==> config.mk <==
export PLATFORM = asap7
export DESIGN_NAME = fft_bf_sequencer
export DESIGN_NICKNAME = d
export VERILOG_FILES = /design/src/rtl/fft_pkg.sv /design/src/rtl/fft_wb_delay.sv /design/src/rtl/fft_bf_sequencer.sv
export SDC_FILE = /design/constraint.sdc
export NUM_CORES = 1
export LEC_CHECK = 0
export BUFFER_PORTS_ARGS = -buffer_cell BUFx3_ASAP7_75t_R
export CAP_MARGIN = 5
export CELL_PAD_IN_SITES_DETAIL_PLACEMENT = 0
export CELL_PAD_IN_SITES_GLOBAL_PLACEMENT = 1
export CORE_MARGIN = 0.5
export CORE_UTILIZATION = 43
export CORNER = TC
export DETAILED_ROUTE_END_ITERATION = 8
export PLACE_DENSITY = 0.79
export RECOVER_POWER = 25
export SYNTH_ARGS = -nofsm -noshare
export SYNTH_HDL_FRONTEND = slang
export SYNTH_SLANG_ARGS = --single-unit
==> constraint.sdc <==
# times in ps, capacitances in fF
create_clock -name clk -period 330 [get_ports clk]
set_clock_uncertainty 5 [all_clocks]
set_input_delay 49.5 -clock clk [delete_from_list [all_inputs] [get_ports clk]]
set_output_delay 49.5 -clock clk [all_outputs]
set_load 2 [all_outputs]
==> src/rtl/fft_pkg.sv <==
// Shared constants and types for the memory-based FFT control path.
//   BF_LATENCY  : butterfly datapath pipeline depth (cycles)
//   MEM_LATENCY : sample RAM / twiddle ROM synchronous read latency (cycles)
//   WB_DELAY    : cycles from read issue to write-back of the same pair
//   seq_state_e : sequencer FSM states
package fft_pkg;

  localparam int BF_LATENCY  = 3;
  localparam int MEM_LATENCY = 1;
  localparam int WB_DELAY    = BF_LATENCY + MEM_LATENCY;

  typedef enum logic [1:0] {
    S_IDLE  = 2'd0,
    S_ISSUE = 2'd1,
    S_DRAIN = 2'd2,
    S_DONE  = 2'd3
  } seq_state_e;

endpackage

==> src/rtl/fft_wb_delay.sv <==
// Write-back delay line: carries {valid, addr0, addr1} from the read-issue
// cycle to the cycle the butterfly results appear.
// Ports:
//   clk_i, rst_ni      : clock, asynchronous active-low clear
//   vld_i, addr0_i/1_i : read issue strobe and operand address pair
//   vld_o, addr0_o/1_o : same values DEPTH cycles later (write strobe/addresses)
module fft_wb_delay #(
  parameter int AW    = 4,
  parameter int DEPTH = 4
) (
  input  logic          clk_i,
  input  logic          rst_ni,
  input  logic          vld_i,
  input  logic [AW-1:0] addr0_i,
  input  logic [AW-1:0] addr1_i,
  output logic          vld_o,
  output logic [AW-1:0] addr0_o,
  output logic [AW-1:0] addr1_o
);

  logic [DEPTH-1:0]         vld_pipe_q;
  logic [DEPTH-1:0][AW-1:0] a0_pipe_q;
  logic [DEPTH-1:0][AW-1:0] a1_pipe_q;

  // Entry 0 is loaded every cycle; entry DEPTH-1 is the output tap.
  always_ff @(posedge clk_i or negedge rst_ni) begin
    if (!rst_ni) begin
      vld_pipe_q <= '0;
      a0_pipe_q  <= '0;
      a1_pipe_q  <= '0;
    end else begin
      vld_pipe_q <= {vld_pipe_q[DEPTH-2:0], vld_i};
      a0_pipe_q  <= {a0_pipe_q[DEPTH-2:0], addr0_i};
      a1_pipe_q  <= {a1_pipe_q[DEPTH-2:0], addr1_i};
    end
  end

  assign vld_o   = vld_pipe_q[DEPTH-1];
  assign addr0_o = a0_pipe_q[DEPTH-1];
  assign addr1_o = a1_pipe_q[DEPTH-1];

endmodule

==> src/rtl/fft_bf_sequencer.sv <==
// Address/control sequencer for the shared radix-2 DIT butterfly. Walks all
// LOG2N stages in place, issuing N/2 operand-pair reads plus twiddle address
// per stage, drains the butterfly pipeline between stages, and issues the
// matching write-backs WB_DELAY cycles after each read.
// Ports:
//   clk, rst (async, active low), start  : control inputs
//   busy, done                           : run status (done is a 1-cycle pulse)
//   rd_en, rd_addr0, rd_addr1, tw_addr   : operand read + twiddle ROM address
//   wr_en, wr_addr0, wr_addr1            : result write-back
//   stage                                : current stage index (debug)
// Optional build macro FFT_SEQ_INVERSE_EN adds input `inverse` (latched on
// start) and output `tw_conj` (held for the run) for IFFT operation.
module fft_bf_sequencer
  import fft_pkg::*;
#(
  parameter int LOG2N = 4,
  parameter int AW    = LOG2N,
  parameter int TW_AW = LOG2N - 1
) (
  input  logic             clk,
  input  logic             rst,
  input  logic             start,
  output logic             busy,
  output logic             done,
  output logic             rd_en,
  output logic [AW-1:0]    rd_addr0,
  output logic [AW-1:0]    rd_addr1,
  output logic [TW_AW-1:0] tw_addr,
  output logic             wr_en,
  output logic [AW-1:0]    wr_addr0,
  output logic [AW-1:0]    wr_addr1,
  output logic [LOG2N-1:0] stage
`ifdef FFT_SEQ_INVERSE_EN
  ,
  input  logic             inverse,
  output logic             tw_conj
`endif
);

  localparam int KW     = LOG2N - 1;
  localparam int HALF_N = 1 << (LOG2N - 1);
  localparam int DW     = $clog2(WB_DELAY + 1);

  localparam logic [KW-1:0]    K_LAST = KW'(HALF_N - 1);
  localparam logic [LOG2N-1:0] S_LAST = LOG2N'(LOG2N - 1);

  // Lower operand of butterfly k in stage s: the k-th index whose bit s is 0.
  function automatic logic [AW-1:0] pair_lo(input logic [KW-1:0] k,
                                            input logic [LOG2N-1:0] s);
    logic [AW-1:0] kk;
    logic [AW-1:0] j;
    kk = AW'(k);
    j  = kk & ((AW'(1) << s) - AW'(1));
    return ((kk >> s) << (s + 1'b1)) + j;
  endfunction

  function automatic logic [AW-1:0] pair_hi(input logic [KW-1:0] k,
                                            input logic [LOG2N-1:0] s);
    return pair_lo(k, s) + (AW'(1) << s);
  endfunction

  // Twiddle exponent j * N/(2*half), expressed as a shift of j.
  function automatic logic [TW_AW-1:0] tw_of(input logic [KW-1:0] k,
                                             input logic [LOG2N-1:0] s);
    logic [AW-1:0] j;
    j = AW'(k) & ((AW'(1) << s) - AW'(1));
    return TW_AW'(j << (LOG2N - 1 - int'(s)));
  endfunction

  seq_state_e       state_q;
  logic [KW-1:0]    k_q, k_d;
  logic [LOG2N-1:0] stage_q, stage_d;
  logic [DW-1:0]    drain_q;
  logic             busy_q, done_q, rd_en_q;
  logic [AW-1:0]    rd_addr0_q, rd_addr1_q, rd_addr0_d, rd_addr1_d;
  logic [TW_AW-1:0] tw_addr_q, tw_addr_d;
`ifdef FFT_SEQ_INVERSE_EN
  logic             tw_conj_q;
`endif

  // Index of the next read to issue, should the FSM decide to issue one.
  // In DRAIN on the last stage stage_d wraps past the end; the resulting
  // addresses are never loaded because the FSM goes to DONE instead.
  always_comb begin
    k_d     = k_q;
    stage_d = stage_q;
    unique case (state_q)
      S_IDLE: begin
        k_d     = '0;
        stage_d = '0;
      end
      S_ISSUE: k_d = k_q + 1'b1;
      S_DRAIN: begin
        k_d     = '0;
        stage_d = stage_q + 1'b1;
      end
      default: ;
    endcase
    rd_addr0_d = pair_lo(k_d, stage_d);
    rd_addr1_d = pair_hi(k_d, stage_d);
    tw_addr_d  = tw_of(k_d, stage_d);
  end

  always_ff @(posedge clk or negedge rst) begin
    if (!rst) begin
      state_q    <= S_IDLE;
      k_q        <= '0;
      stage_q    <= '0;
      drain_q    <= '0;
      busy_q     <= 1'b0;
      done_q     <= 1'b0;
      rd_en_q    <= 1'b0;
      rd_addr0_q <= '0;
      rd_addr1_q <= '0;
      tw_addr_q  <= '0;
`ifdef FFT_SEQ_INVERSE_EN
      tw_conj_q  <= 1'b0;
`endif
    end else begin
      unique case (state_q)
        S_IDLE: begin
          done_q <= 1'b0;
          if (start) begin
            state_q    <= S_ISSUE;
            busy_q     <= 1'b1;
            rd_en_q    <= 1'b1;
            k_q        <= k_d;
            stage_q    <= stage_d;
            rd_addr0_q <= rd_addr0_d;
            rd_addr1_q <= rd_addr1_d;
            tw_addr_q  <= tw_addr_d;
`ifdef FFT_SEQ_INVERSE_EN
            tw_conj_q  <= inverse;
`endif
          end
        end
        S_ISSUE: begin
          if (k_q == K_LAST) begin
            state_q <= S_DRAIN;
            rd_en_q <= 1'b0;
            drain_q <= DW'(WB_DELAY);
          end else begin
            k_q        <= k_d;
            rd_addr0_q <= rd_addr0_d;
            rd_addr1_q <= rd_addr1_d;
            tw_addr_q  <= tw_addr_d;
          end
        end
        S_DRAIN: begin
          // Last drain cycle coincides with the stage's final write-back, so
          // the next stage's first read lands one cycle after it.
          if (drain_q == DW'(1)) begin
            if (stage_q == S_LAST) begin
              state_q <= S_DONE;
              done_q  <= 1'b1;
            end else begin
              state_q    <= S_ISSUE;
              rd_en_q    <= 1'b1;
              k_q        <= k_d;
              stage_q    <= stage_d;
              rd_addr0_q <= rd_addr0_d;
              rd_addr1_q <= rd_addr1_d;
              tw_addr_q  <= tw_addr_d;
            end
          end else begin
            drain_q <= drain_q - 1'b1;
          end
        end
        S_DONE: begin
          state_q <= S_IDLE;
          done_q  <= 1'b0;
          busy_q  <= 1'b0;
        end
        default: state_q <= S_IDLE;
      endcase
    end
  end

  fft_wb_delay #(
    .AW    (AW),
    .DEPTH (WB_DELAY)
  ) u_wb_delay (
    .clk_i   (clk),
    .rst_ni  (rst),
    .vld_i   (rd_en_q),
    .addr0_i (rd_addr0_q),
    .addr1_i (rd_addr1_q),
    .vld_o   (wr_en),
    .addr0_o (wr_addr0),
    .addr1_o (wr_addr1)
  );

  assign busy     = busy_q;
  assign done     = done_q;
  assign rd_en    = rd_en_q;
  assign rd_addr0 = rd_addr0_q;
  assign rd_addr1 = rd_addr1_q;
  assign tw_addr  = tw_addr_q;
  assign stage    = stage_q;
`ifdef FFT_SEQ_INVERSE_EN
  assign tw_conj  = tw_conj_q;
`endif

endmodule
==> asap7_excerpts/config.mk <==
# Some lines of asap7/config.mk
# A value set with ?= is a default, which the design's own settings replace.
export DONT_USE_CELLS          = *x1p*_ASAP7* *xp*_ASAP7*
export DONT_USE_CELLS          += SDF* ICG*
export PLACE_DENSITY ?= 0.60
export MIN_ROUTING_LAYER       ?= M2
export MIN_CLK_ROUTING_LAYER   ?= M4
export MAX_ROUTING_LAYER       ?= M7
==> asap7_excerpts/tech.lef <==
# Some lines of asap7/lef/asap7_tech_1x_201209.lef
LAYER M2
  TYPE ROUTING ;
  DIRECTION HORIZONTAL ;
  WIDTH 0.018 ;
  PITCH 0.045 0.036 ;
END M2
LAYER M3
  TYPE ROUTING ;
  DIRECTION VERTICAL ;
  PITCH 0.036 ;
  WIDTH 0.018 ;
END M3
LAYER M4
  TYPE ROUTING ;
  DIRECTION HORIZONTAL ;
  PITCH 0.048 ;
  WIDTH 0.024 ;
END M4
LAYER M5
  TYPE ROUTING ;
  DIRECTION VERTICAL ;
  PITCH 0.048 ;
  WIDTH 0.024 ;
END M5
LAYER M6
  TYPE ROUTING ;
  DIRECTION HORIZONTAL ;
  PITCH 0.064 ;
  WIDTH 0.032 ;
END M6
LAYER M7
  TYPE ROUTING ;
  DIRECTION VERTICAL ;
  PITCH 0.064 ;
  WIDTH 0.032 ;
  TYPE ROUTING ;
  DIRECTION VERTICAL ;
END M7
# Some lines of asap7/lef/asap7sc7p5t_28_R_1x_220121a.lef
SITE asap7sc7p5t
  CLASS CORE ;
  SIZE 0.054 BY 0.270 ;
END asap7sc7p5t
==> asap7_excerpts/setRC.tcl <==
# Some lines of asap7/setRC.tcl
# kohm/um and fF/um, for estimates until the routed wires are extracted.
set_layer_rc -layer M2 -resistance 4.62311E-02 -capacitance 1.84542E-01
set_layer_rc -layer M3 -resistance 3.63251E-02 -capacitance 1.53955E-01
set_layer_rc -layer M4 -resistance 2.03083E-02 -capacitance 1.89434E-01
set_layer_rc -layer M5 -resistance 1.93005E-02 -capacitance 1.71593E-01
set_layer_rc -layer M6 -resistance 1.18619E-02 -capacitance 1.76146E-01
set_layer_rc -layer M7 -resistance 1.25311E-02 -capacitance 1.47030E-01
set_wire_rc -signal -resistance 3.23151E-02 -capacitance 1.73323E-01
set_wire_rc -clock -resistance 5.13971E-02 -capacitance 1.44549E-01
==> asap7_excerpts/cells.lib <==
/* Parts of the Liberty data used for synthesis and timing (excerpt, values as in the source).
   Cells: for some kinds of gate, the type with the most total area after synthesis (run 1). It also
   covers part of the worst setup path after synthesis (run 1). Delay tables are given for some arcs
   of that path. Units and nominal conditions, the same in each file, are given once. Everything
   else is left out. */
/* asap7/lib/NLDM/asap7sc7p5t_INVBUF_RVT_TT_nldm_220122.lib.gz */
library (asap7sc7p5t_INVBUF_RVT_TT_nldm_211120) {
  delay_model : table_lookup;
  capacitive_load_unit (1,ff);
  leakage_power_unit : "1pW";
  time_unit : "1ps";
  voltage_unit : "1V";
  nom_temperature : 25;
  nom_voltage : 0.7;
  operating_conditions (PVT_0P7V_25C) {
    process : 1;
    temperature : 25;
    voltage : 0.7;
  }
  lu_table_template (delay_template_7x7_x1) {
    variable_1 : input_net_transition;
    variable_2 : total_output_net_capacitance;
  }
  cell (BUFx6f_ASAP7_75t_R) {
    area : 0.1458;
    pin (Y) {
      direction : output;
      function : "A";
      timing () {
        related_pin : "A";
        timing_sense : positive_unate;
        timing_type : combinational;
        cell_rise (delay_template_7x7_x1) {
          index_1 ("5, 10, 20, 40, 80, 160, 320");
          index_2 ("2.88, 5.76, 11.52, 23.04, 46.08, 92.16, 184.32");
          values ( \
            "14.6889, 17.1104, 21.3629, 29.3102, 44.8283, 75.684, 137.297", \
            "16.4199, 18.8364, 23.095, 31.0416, 46.5694, 77.4367, 139.047", \
            "19.7255, 22.1322, 26.3731, 34.3126, 49.7557, 80.5637, 142.182", \
            "24.7103, 27.1907, 31.4782, 39.4574, 54.9336, 85.8037, 147.427", \
            "31.5073, 34.1041, 38.4662, 46.4557, 61.9693, 92.7839, 154.335", \
            "40.4254, 43.3018, 47.886, 55.9021, 71.342, 102.21, 164.215", \
            "51.7087, 55.0676, 60.1395, 68.4044, 83.7605, 114.497, 176.085" \
          );
        }
      }
    }
    pin (A) {
      direction : input;
      capacitance : 1.20287;
    }
  }
  cell (INVx1_ASAP7_75t_R) {
    area : 0.04374;
    leakage_power () {
      value : 51.1588;
    }
    pin (Y) {
      direction : output;
      function : "!A";
    }
    pin (A) {
      direction : input;
      capacitance : 0.619928;
    }
  }
}
/* asap7/lib/NLDM/asap7sc7p5t_OA_RVT_TT_nldm_211120.lib.gz */
library (asap7sc7p5t_OA_RVT_TT_nldm_211120) {
  cell (OA21x2_ASAP7_75t_R) {
    area : 0.10206;
    leakage_power () {
      value : 177.822;
    }
    pin (Y) {
      direction : output;
      function : "(A1 * B) + (A2 * B)";
    }
    pin (A1) {
      direction : input;
      capacitance : 0.554684;
    }
    pin (A2) {
      direction : input;
      capacitance : 0.584891;
    }
    pin (B) {
      direction : input;
      capacitance : 0.572654;
    }
  }
}
/* asap7/lib/NLDM/asap7sc7p5t_SEQ_RVT_TT_nldm_220123.lib */
library (asap7sc7p5t_SEQ_RVT_TT_nldm_220123) {
  cell (DFFASRHQNx1_ASAP7_75t_R) {
    area : 0.37908;
    leakage_power () {
      value : 288.555;
    }
    pin (QN) {
      direction : output;
      function : "IQN";
    }
    pin (CLK) {
      direction : input;
      capacitance : 0.462899;
    }
    pin (D) {
      direction : input;
      capacitance : 0.561679;
    }
    pin (RESETN) {
      direction : input;
      capacitance : 0.73979;
    }
    pin (SETN) {
      direction : input;
      capacitance : 1.07945;
    }
    ff (IQN,IQNN) {
      clear : "!SETN";
      clocked_on : "CLK";
      next_state : "!D";
      preset : "!RESETN";
    }
  }
}
/* asap7/lib/NLDM/asap7sc7p5t_SIMPLE_RVT_TT_nldm_211120.lib.gz */
library (asap7sc7p5t_SIMPLE_RVT_TT_nldm_211120) {
  lu_table_template (delay_template_7x7_x1) {
    variable_1 : input_net_transition;
    variable_2 : total_output_net_capacitance;
  }
  cell (OR5x1_ASAP7_75t_R) {
    area : 0.11664;
    pin (Y) {
      direction : output;
      function : "(A) + (B) + (C) + (D) + (E)";
      timing () {
        related_pin : "C";
        timing_sense : positive_unate;
        timing_type : combinational;
        cell_fall (delay_template_7x7_x1) {
          index_1 ("5, 10, 20, 40, 80, 160, 320");
          index_2 ("0.72, 1.44, 2.88, 5.76, 11.52, 23.04, 46.08");
          values ( \
            "43.0348, 47.5751, 54.8242, 66.6973, 87.219, 125.387, 200.241", \
            "44.1317, 48.6544, 55.9246, 67.7961, 88.3239, 126.508, 201.35", \
            "46.1618, 50.6988, 57.9767, 69.8347, 90.3825, 128.526, 203.373", \
            "50.0224, 54.5835, 61.8386, 73.7033, 94.2386, 132.428, 207.255", \
            "56.4011, 61.1034, 68.5777, 80.5696, 101.269, 139.418, 214.275", \
            "65.8652, 70.776, 78.4537, 90.8087, 111.851, 150.493, 225.353", \
            "80.3674, 85.7189, 93.9004, 106.673, 128.13, 166.921, 242.318" \
          );
        }
      }
    }
    pin (A) {
      direction : input;
      capacitance : 0.516661;
    }
    pin (B) {
      direction : input;
      capacitance : 0.469667;
    }
    pin (C) {
      direction : input;
      capacitance : 0.468006;
    }
    pin (D) {
      direction : input;
      capacitance : 0.468636;
    }
    pin (E) {
      direction : input;
      capacitance : 0.505944;
    }
  }
}
---- Yosys cells after proc, flatten, opt, wreduce, memory -nomap -nowiden ----
Index checks and enable logic that the tools add are counted.
cells by class
  $add $sub $neg .......................... 8
  equality and inequality tests ........... 13
  shift-type cells ........................ 4
  multiplexer cells ....................... 43
  bitwise operators ....................... 1
  reductions and logical operators ........ 15
operators with widths
  operator                                             count
  2-to-1 mux 4 bit                                     11
  left shift 4 x 32 -> 3 bit                           1
  2-to-1 mux 3 bit                                     10
  one-hot mux 4 bit (3 select lines)                   2
  one-hot mux 3 bit (3 select lines)                   2
  one-hot mux 4 bit (2 select lines)                   2
  inequality test 2 bit, second input constant         7
  one-hot mux 3 bit (2 select lines)                   2
  AND reduction 5 bit                                  2
  AND reduction 3 bit                                  3
  adder 4 x 1 -> 4 bit, second input constant          2
  adder 4 bit                                          2
  2-to-1 mux 2 bit                                     4
  one-hot mux 2 bit (4 select lines)                   1
  nonzero test 2 bit                                   4
  2-to-1 mux 1 bit                                     6
  subtractor 2 x 4 -> 5 bit, first input constant      1
  bitwise AND 3 x 4 -> 4 bit                           1
  equality test 2 bit, second input constant           2
  equality test 4 x 2 -> 1 bit, second input constant  1
  one-hot mux 1 bit (2 select lines)                   2
  AND reduction 4 bit                                  1
  OR reduction 2 bit                                   2
  left shift 1 x 4 -> 4 bit, first input constant      1
  other kinds (12)                                     12
word-level totals
  bits in registers ....................... 62
  bits of input ports ..................... 3
  logic and storage cells ................. 103

---- Depth between registers and ports, before layout ----
Gate-level depths: netlist (run 1).
  word-level depth ........................ 10
  mapped depth ............................ 8
  mapped depth without buffers ............ 6

---- Modules after synthesis ----
From an unflattened synthesis (run 1), not the netlist that was laid out.
unflattened totals
  cells, all modules ...................... 262
  area total of the unflattened synthesis .. 41.509 µm²
by module, submodules not included
  module            instances  cells an instance  area an instance (µm²)  sequential area each (µm²)
  fft_bf_sequencer  1          181                24.611                  9.856
  fft_wb_delay      1          81                 16.898                  13.647

---- Least setup slack after synthesis (run 1) ----
OpenSTA, ideal clock, no wires.
  path kind ............................... flip-flop to flip-flop
  start ................................... register state_q[0]
  end ..................................... register rd_addr1_q[1], in the netlist rd_addr1[1]
  library setup time ...................... 19.0 ps
  arrival time ............................ 257.8 ps
  slack ................................... 48.2 ps
  cell stages (with the launch flop) ...... 9
  buffers on the path ..................... 2
  clock period less this slack ............ 281.8 ps
  cells stage by stage .................... DFFASRHQNx1 > BUFx12f > INVx5 > OR5x1 > OA21x2 > NAND2x1 > BUFx6f > AO21x2 > OA31x2
on the way
  cells in the longest elaborated chain, start to end .. 10
  elaborated cells on any way between the ends .. 25
  those cells by class .................... add/sub: 4; eq/ne: 6; shift: 3; mux: 7; bitwise: 1; reduce/logical: 4
ends and longest elaborated chain
  what                                                                           RTL line                 RTL
  start, declared                                                                fft_bf_sequencer.sv:70   seq_state_e state_q;
  start signal, assigned                                                         fft_bf_sequencer.sv:106  state_q <= S_IDLE;
  start signal, assigned                                                         fft_bf_sequencer.sv:124  state_q <= S_ISSUE;
  start signal, assigned                                                         fft_bf_sequencer.sv:139  state_q <= S_DRAIN;
  parallel branches: the longest is 10 deep, another holds adder 4 x 1 -> 4 bit  -
  end signal, assigned                                                           fft_bf_sequencer.sv:130  rd_addr1_q <= rd_addr1_d;
  end signal, assigned                                                           fft_bf_sequencer.sv:145  rd_addr1_q <= rd_addr1_d;
  end signal, assigned                                                           fft_bf_sequencer.sv:162  rd_addr1_q <= rd_addr1_d;
  end, declared                                                                  fft_bf_sequencer.sv:75   logic [AW-1:0] rd_addr0_q, rd_addr1_q, rd_addr0_d, rd_addr1_d;
Parallel ways; which one is timed is not known. The select of a mux whose other input is x is not followed.
A chain may end at the register's enable or synchronous reset.

---- Final worst setup path (run 1) ----
  start ................................... register stage_q[1], in the netlist stage[1]
  end ..................................... register rd_addr0_q[0], in the netlist rd_addr0[0]
on the way
  cells in the longest elaborated chain, start to end .. 9
  elaborated cells on any way between the ends .. 17
  those cells by class .................... add/sub: 4; eq/ne: 2; shift: 3; mux: 6; bitwise: 1; reduce/logical: 1
ends and longest elaborated chain
  what                                                                          RTL line                 RTL
  start, declared                                                               fft_bf_sequencer.sv:72   logic [LOG2N-1:0] stage_q, stage_d;
  start signal, assigned                                                        fft_bf_sequencer.sv:128  stage_q <= stage_d;
  start signal, assigned                                                        fft_bf_sequencer.sv:160  stage_q <= stage_d;
  parallel branches: the longest is 9 deep, another holds adder 4 x 1 -> 4 bit  -
  end signal, assigned                                                          fft_bf_sequencer.sv:129  rd_addr0_q <= rd_addr0_d;
  end signal, assigned                                                          fft_bf_sequencer.sv:144  rd_addr0_q <= rd_addr0_d;
  end signal, assigned                                                          fft_bf_sequencer.sv:161  rd_addr0_q <= rd_addr0_d;
  end, declared                                                                 fft_bf_sequencer.sv:75
Parallel ways; which one is timed is not known. The select of a mux whose other input is x is not followed.

---- The excerpt's cells in the synthesized netlist (run 1) ----
instances and area
  library cell      count  total area (µm²)
  DFFASRHQNx1       62     23.503
  INVx1             55     2.406
  OA21x2            14     1.429
  BUFx6f            4      0.583
  OR5x1             1      0.117
  other types (34)  125    12.699
  all cells         261    40.737

---- Slew, load and delay along the worst setup path after synthesis (run 1) ----
OpenSTA, ideal clock, no wires.
start of the path
  path kind ............................... flip-flop to flip-flop
  launch clock arrival .................... 0.0 ps
arcs
  library cell  pins       edge in and out  input transition (ps)  load capacitance (fF)  arc delay (ps)  arrival at the output (ps)
  DFFASRHQNx1   CLK to QN  rise to rise     0.0                    2.34                   60.1            60.1
  BUFx12f       A to Y     rise to rise     34.5                   9.20                   25.3            85.4
  INVx5         A to Y     rise to fall     12.9                   5.41                   9.6             95.0
  OR5x1         C to Y     fall to fall     10.6                   1.66                   49.9            144.9
  OA21x2        B to Y     fall to fall     23.2                   2.16                   24.8            169.6
  NAND2x1       A to Y     fall to rise     13.8                   1.80                   17.9            187.6
  BUFx6f        A to Y     rise to rise     23.2                   7.15                   24.0            211.5
  AO21x2        B to Y     rise to rise     15.0                   1.37                   18.9            230.5
  OA31x2        A1 to Y    rise to rise     12.1                   0.56                   27.3            257.8
at the end point
  arrival time ............................ 257.8 ps
  data required time ...................... 306.0 ps
  slack ................................... 48.2 ps

==> results by group, run 1 <==
Worst setup path
  – Worst setup EP type: flip-flop
  – Worst-path maximum fanout: 10
  – CP Capture Point: rd_addr0[0]
  – Reg2reg setup slack: 29 ps
  – FF-to-FF path depth: 5
  – Nature of the critical path startpoint: flip-flop
  – Arrival @ worst endpoint: 340 ps
  – Crit path from: stage[1]
  – Critical Path RT: 370 ps
  – Critical path class: flip-flop to flip-flop
  – Critical R2R Capture: rd_addr0[0]
  – R2r startpoint: stage[1]

Die
  – Initial Util: 44.6%
  – Area of the core: 91.3 um2
  – Row cnt: 35
  – Chip width: 10.7 um
  – Die Ht: between 10 and 15 um
  – Die area: ~120 um2
  – Ports: 30

Detailed routing
  – DRC viols: 0
  – Via density: 5.88
  – M4 WL: 54 um
  – Final wirelength: ~630 um
  – Antenna viol nets, final: 0
  – 1st-iter DRT viols: 146
  – M2 WL: about 240 um
  – M3 Wirelength: 314 um
  – Via count: about 2500
  – TritonRoute pass-1 iters: 3
  – DR WL/cell: around 1.5 um

Clock tree
  – TritonCTS Buffers: 9
  – Resize count post-CTS: 0
  – H-tree levels: 3
  – Post-CTS setup buffer count: 0
  – Clock Path Buffers: 2
  – Post-CTS Hold Buffers: 0
  – Clock root buffer: BUFx2
  – Clk slew on worst S/H paths: 32 ps
  – # clock sinks: 62
  – Clock latency on the worst-skew pair: around 62 ps
  – CTS tree: built

Finish
  – Synth-to-Final Area Change: 18.7%
  – N_diodes: 0
  – Final core utilization: a little over half
  – Fraction of layout cells with a size suffix above 1: between 20% and 30%
  – Nets: approximately 360
  – Commonest non-fill, non-tap cells in the layout: 62 x DFFASRHQNx1, 62 x TIEHIx1, 55 x INVx1

STA
  – Final Cycle Share: 91.1%
  – Fmax achieved: 3.33 GHz
  – Setup TNS: 0 ps
  – Hold Violations, Final: 0
  – Unrepaired setup endpoints after global routing: no
  – Slew @ Worst Pin: 270 ps
  – Final setup violation count: 0
  – Final Critical Period: about 300 ps
  – Slew HR: between 10% and 20%
  – Final Max Tran Viols: 0

Hold path
  – HP Class: primary input to flip-flop

Placed design
  – Port Buffers: 29
  – Gpl congestion: 0.522
  – Dpl hpwl: 450 um

Yosys
  – Synth area leader: DFFASRHQNx1
  – Seq/Total Area, Yosys: around 58%
  – Async SR Flop Fraction: 100%
  – Synth area leaders: DFFASRHQNx1 58%, INVx1 5.9%, OA21x2 3.5%
  – Yosys cell types: 39
  – Top_reg_cell synth: DFFASRHQNx1
  – Ys Warns: 1
  – Post-Syn Area: 40.7 um2
  – Mean Syn Cell Area: between 0.15 and 0.2 um2
  – Area share of the largest cell type after synthesis: 57.7%
  – Mapped Cells: between 200 and 300
  – Synth Register Bits: a little over 60

Power and ir drop
  – Max IR drop VDD: 2.14 mV
  – Power Density: between 6000 and 7000 nW/um2
  – Final Total Pwr: 0.313 mW
  – LEAKAGE: 40.4 nW

Global route
  – Largest net degree at the start of global routing: 63
  – Overflow after GRT: 0
  – First-pass GRT wire length: around 1000 um
  – All-layer global routing usage: 7.29%
  – Vias in the first global route: 2255

Run status
  – Status: completed

Job
  – MaxCap Viol Count: 0
## metrics by stage
step | setup WS [ps] | instances | cell area, um2 | hold slack, ps
floorplan | 48.2 | 322 | 43.4 | 23.3
global placement | 39.2 | 412 | 46.8 | 41.7
detailed placement | 36.2 | 412 | 46.8 | 41.9
CTS | 30.4 | 427 | 48.4 | 10.7
global route | 22.7 | 427 | 48.3 | 11.8
finish | 29.3 | 427 | 48.3 | 16.1
## worst max-delay path, cell delays in order (launching register included)
cell and delay, ps:
DFFASRHQNx1 95, OR5x1 61, OA21x2 30, NAND2x1 35, BUFx3 33, AO21x2 23
## area by class of cell
class                   count  area, um2
fillers                   494       43.0
flip-flops and latches     62       23.5
repair buffers             39       3.40
clock buffers              13       1.39
clock inverters             2      0.160
well taps                  70       2.04
multi-input cells         121       12.5
tie cells                  62       2.71
inverters                  58       2.67
## Yosys cell counts, types with 2 or more instances
master	n
DFFASRHQNx1	62
INVx1	55
AO21x1	15
AND3x1	14
OA21x2	14
NOR2x1	11
BUFx2	10
NAND2x1	8
AOI21x1	7
OR3x1	6
AND4x1	5
AND2x2	4
AO21x2	4
BUFx6f	4
OAI21x1	4
OR2x2	4
OA211x2	3
OR4x1	3
XNOR2x2	3
AO22x1	2
BUFx3	2
INVx5	2
OA22x2	2
OR4x2	2
## power by group
part / leakage [nW] / switching, mW / internal, mW / total (mW)
logic: 28.0 / 0.00932 / 0.000397 / 0.00974
registers: 10.6 / 0 / 0.152 / 0.152
clock network: 1.82 / 0.0788 / 0.0727 / 0.151
## sequential cells by signal, summed over array words and instances, names as in the netlist, 2 cells and up
register	cells
rd_addr0	4
u_wb_delay.a1_pipe_q	12
k_q	3
u_wb_delay.addr0_o	4
drain_q	3
u_wb_delay.addr1_o	4
rd_addr1	4
u_wb_delay.a0_pipe_q	12
state_q	2
tw_addr	3
stage	4
u_wb_delay.vld_pipe_q	4
## cells by family after synthesis
logic type / share of synthesized area [%]
simple gates: 14.4
flops: 57.7
compound gates: 14.7
xor+xnor: 1.57
other cells: 0.107
buf+inv: 11.6
## worst min-delay path by stage
stage	end	cells past startpoint	start	slack, ps
after global placement	u_wb_delay.a1_pipe_q[10]	1	u_wb_delay.a1_pipe_q[6]	42
after CTS	u_wb_delay.addr1_o[2]	1	rst	11
after floorplan	busy	0	rst	23
final	busy	3	start	16
after global routing	busy	3	start	12
after detailed placement	u_wb_delay.addr0_o[2]	1	u_wb_delay.a0_pipe_q[10]	42
## metal layers
layer  part of all wire (%)  global-route usage (%)
M7                        0                       0
M6                        0                       0
M5                      2.1                    2.38
M4                      8.6                    2.19
M3                       50                    13.8
M2                       39                    17.7
No activity file was read; power rests on OpenSTA's default activity.
==> inputs of run 2 (changes only) <==
Clock period 330 ps to 340 ps, I/O delays scaled along.
==> run 2 against run 1 <==
- first-iteration DRC count shrank 53%
- die area unchanged
- via count up 0.96%
- total power down 1.4%
- setup slack worse by 2.6 ps
- sequential share of layout area shrank 0.25 points
- maximum frequency is 4.0% lower
- critical path type unchanged
- critical path depth increased by 1
- utilization grew 0.27 points
- combinational power down 2.7%
==> results by group, run 2 (synthesis results as in run 1) <==
Die
  – Die area: 115 um2 (unchanged)
  – Area of the core: 91.3 um2 (unchanged)
  – Chip width: 10.7 um (unchanged)
  – Initial Util: 44.6% (unchanged)
  – Die Ht: 10.7 um (unchanged)
  – Row cnt: 35 (unchanged)
  – Ports: 30 (unchanged)

Clock tree
  – Post-CTS Hold Buffers: 0 (unchanged)
  – TritonCTS Buffers: 9 (unchanged)
  – Clock root buffer: BUFx2 (unchanged)
  – Clock latency on the worst-skew pair: 64 ps (was 62 ps)
  – H-tree levels: 3 (unchanged)
  – Clock Path Buffers: 2 (unchanged)
  – # clock sinks: 62 (unchanged)
  – Clk slew on worst S/H paths: 34 ps (was 32 ps)
  – CTS tree: built (unchanged)
  – Resize count post-CTS: 0 (unchanged)
  – Post-CTS setup buffer count: 0 (unchanged)

Global route
  – All-layer global routing usage: 7.48% (was 7.29%)
  – Largest net degree at the start of global routing: 63 (unchanged)
  – Busiest grt layer: M2 (unchanged)
  – Grt M3 use: 14.9% (was 13.8%)
  – GR Util M4: 2.33% (was 2.19%)
  – Vias in the first global route: 2349 (was 2255)
  – First-pass GRT wire length: 1060 um (was 1040 um)
  – M2 Usage GRT: 16.8% (was 17.7%)
  – Overflow after GRT: 0 (unchanged)

Worst setup path
  – Worst setup EP type: flip-flop (unchanged)
  – Critical path class: flip-flop to flip-flop (unchanged)
  – Top Family by Delay on Critical Path: compound AO/OA/AOI/OAI gates (was flip-flops)
  – Nature of the critical path startpoint: flip-flop (unchanged)
  – Worst path buffer plus inverter count: 1 (unchanged)
  – Worst path slowest cell: DFFASRHQNx1 (unchanged)
  – Crit-path cells: BUFx3 > AO21x1 > OA21x2 > NAND2x1 > AO21x2 > OA31x2 (was OR5x1 > OA21x2 > NAND2x1 > BUFx3 > AO21x2)
  – Critical Path RT: 381 ps (was 370 ps)
  – Worst-path maximum fanout: 11 (was 10)
  – Worst stage delay on the critical path: 91 ps (was 95 ps)
  – Arrival @ worst endpoint: 354 ps (was 340 ps)

Finish
  – Final core utilization: 53.2% (was 52.9%)
  – Nets: 358 (was 356)
  – Top Registers: u_wb_delay.a0_pipe_q x12, u_wb_delay.a1_pipe_q x12 (unchanged)
  – Final non-filler cell total: 430 (was 427)
  – Fill cells: 527 (was 494)
  – Fraction of layout cells with a size suffix above 1: 28.3% (was 27.7%)
  – Synth-to-Final Area Change: 19.3% (was 18.7%)
  – Commonest non-fill, non-tap cells in the layout: 62 x DFFASRHQNx1, 62 x TIEHIx1, 55 x INVx1 (unchanged)
  – N_diodes: 0 (unchanged)

STA
  – Final setup violation count: 0 (unchanged)
  – Slew HR: 11.2% (was 15.5%)
  – Hold slack: 15.1 ps (was 16.1 ps)
  – Unrepaired setup endpoints after global routing: no (unchanged)
  – Final Cycle Share: 92.2% (was 91.1%)
  – Final Critical Period: 313 ps (was 301 ps)
  – Setup TNS: 0 ps (unchanged)
  – Fmax achieved: 3.19 GHz (was 3.33 GHz)
  – Final Max Tran Viols: 0 (unchanged)
  – Slew @ Worst Pin: 284 ps (was 270 ps)
  – Hold Violations, Final: 0 (unchanged)

Power and ir drop
  – Max IR drop VDD: 2.37 mV (was 2.14 mV)
  – LEAKAGE: 41.0 nW (was 40.4 nW)
  – Power Density: 6350 nW/um2 (was 6470 nW/um2)

Job
  – MaxCap Viol Count: 0 (unchanged)

Placed design
  – Port Buffers: 29 (unchanged)
  – Gpl congestion: 0.510 (was 0.522)
  – Dpl hpwl: 464 um (was 450 um)
  – Placed cell count: 414 (was 412)

Detailed routing
  – Via count: 2533 (was 2509)
  – 1st-iter DRT viols: 69 (was 146)
  – TritonRoute pass-1 iters: 2 (was 3)
  – Antenna viol nets, final: 0 (unchanged)
  – DR WL/cell: 1.48 um (was 1.47 um)
  – DRC viols: 0 (unchanged)
  – Via density: 5.89 (was 5.88)
  – Final wirelength: 635 um (was 627 um)

Run status
  – Status: completed (unchanged)

Hold path
  – HP Class: primary input to flip-flop (unchanged)
## run 2: worst paths after layout
kind	start	to	slack (ps)	cells past startpoint
worst max-delay path	state_q[1]	rd_addr1[1]	27	6
worst min-delay path	start	busy	15	3
worst max register to register	state_q[1]	rd_addr1[1]	27	6
worst min register to register	u_wb_delay.a1_pipe_q[9]	u_wb_delay.addr1_o[1]	34	1
max in group asynchronous	rst	u_wb_delay.vld_pipe_q[1]	236	1
min in group asynchronous	rst	u_wb_delay.addr1_o[2]	24	1
## run 2: area by class of cell
| cell class | count | area, um2 | share of cell area, % |
|---|---|---|---|
| Tap cell | 70 | 2.04 | 4.20 |
| Sequential cell | 62 | 23.5 | 48.4 |
| Multi-Input combinational cell | 121 | 12.5 | 25.7 |
| Clock inverter | 3 | 0.277 | 0.570 |
| Clock buffer | 13 | 1.34 | 2.76 |
| Tie cell | 62 | 2.71 | 5.58 |
| Inverter | 58 | 2.67 | 5.49 |
| Timing Repair Buffer | 41 | 3.57 | 7.35 |
## run 2: report_power, final
part	leakage (nW)	internal (mW)	total, mW	switching (mW)
Sequential	10.6	0.147	0.147	0
Combinational	28.4	0.000386	0.00948	0.00906
Clock	1.94	0.0706	0.152	0.0812
Total	41.0	0.218	0.308	0.0902
## run 2: tightest hold or removal path, stage by stage
cell	delay, ps
BUFx3	14
AO21x1	18
AO22x1	19
## run 2: metal layers
| layer | wire length, um | up-vias |
|---|---|---|
| M1 | - | 949 |
| M2 | 249 | 1455 |
| M6 | 0 | 0 |
| M4 | 45 | 22 |
| M7 | 0 | - |
| M3 | 323 | 107 |
| M5 | 17 | 0 |
## run 2: through the flow
stage	power, mW	setup WS, ps	area, um2
floorplan	0.157	58.2	43.4
global placement	0.161	38.7	47.0
detailed placement	0.161	35.5	47.0
CTS	0.311	28.1	48.6
global route	0.319	19.2	48.6
finish	0.308	26.7	48.6
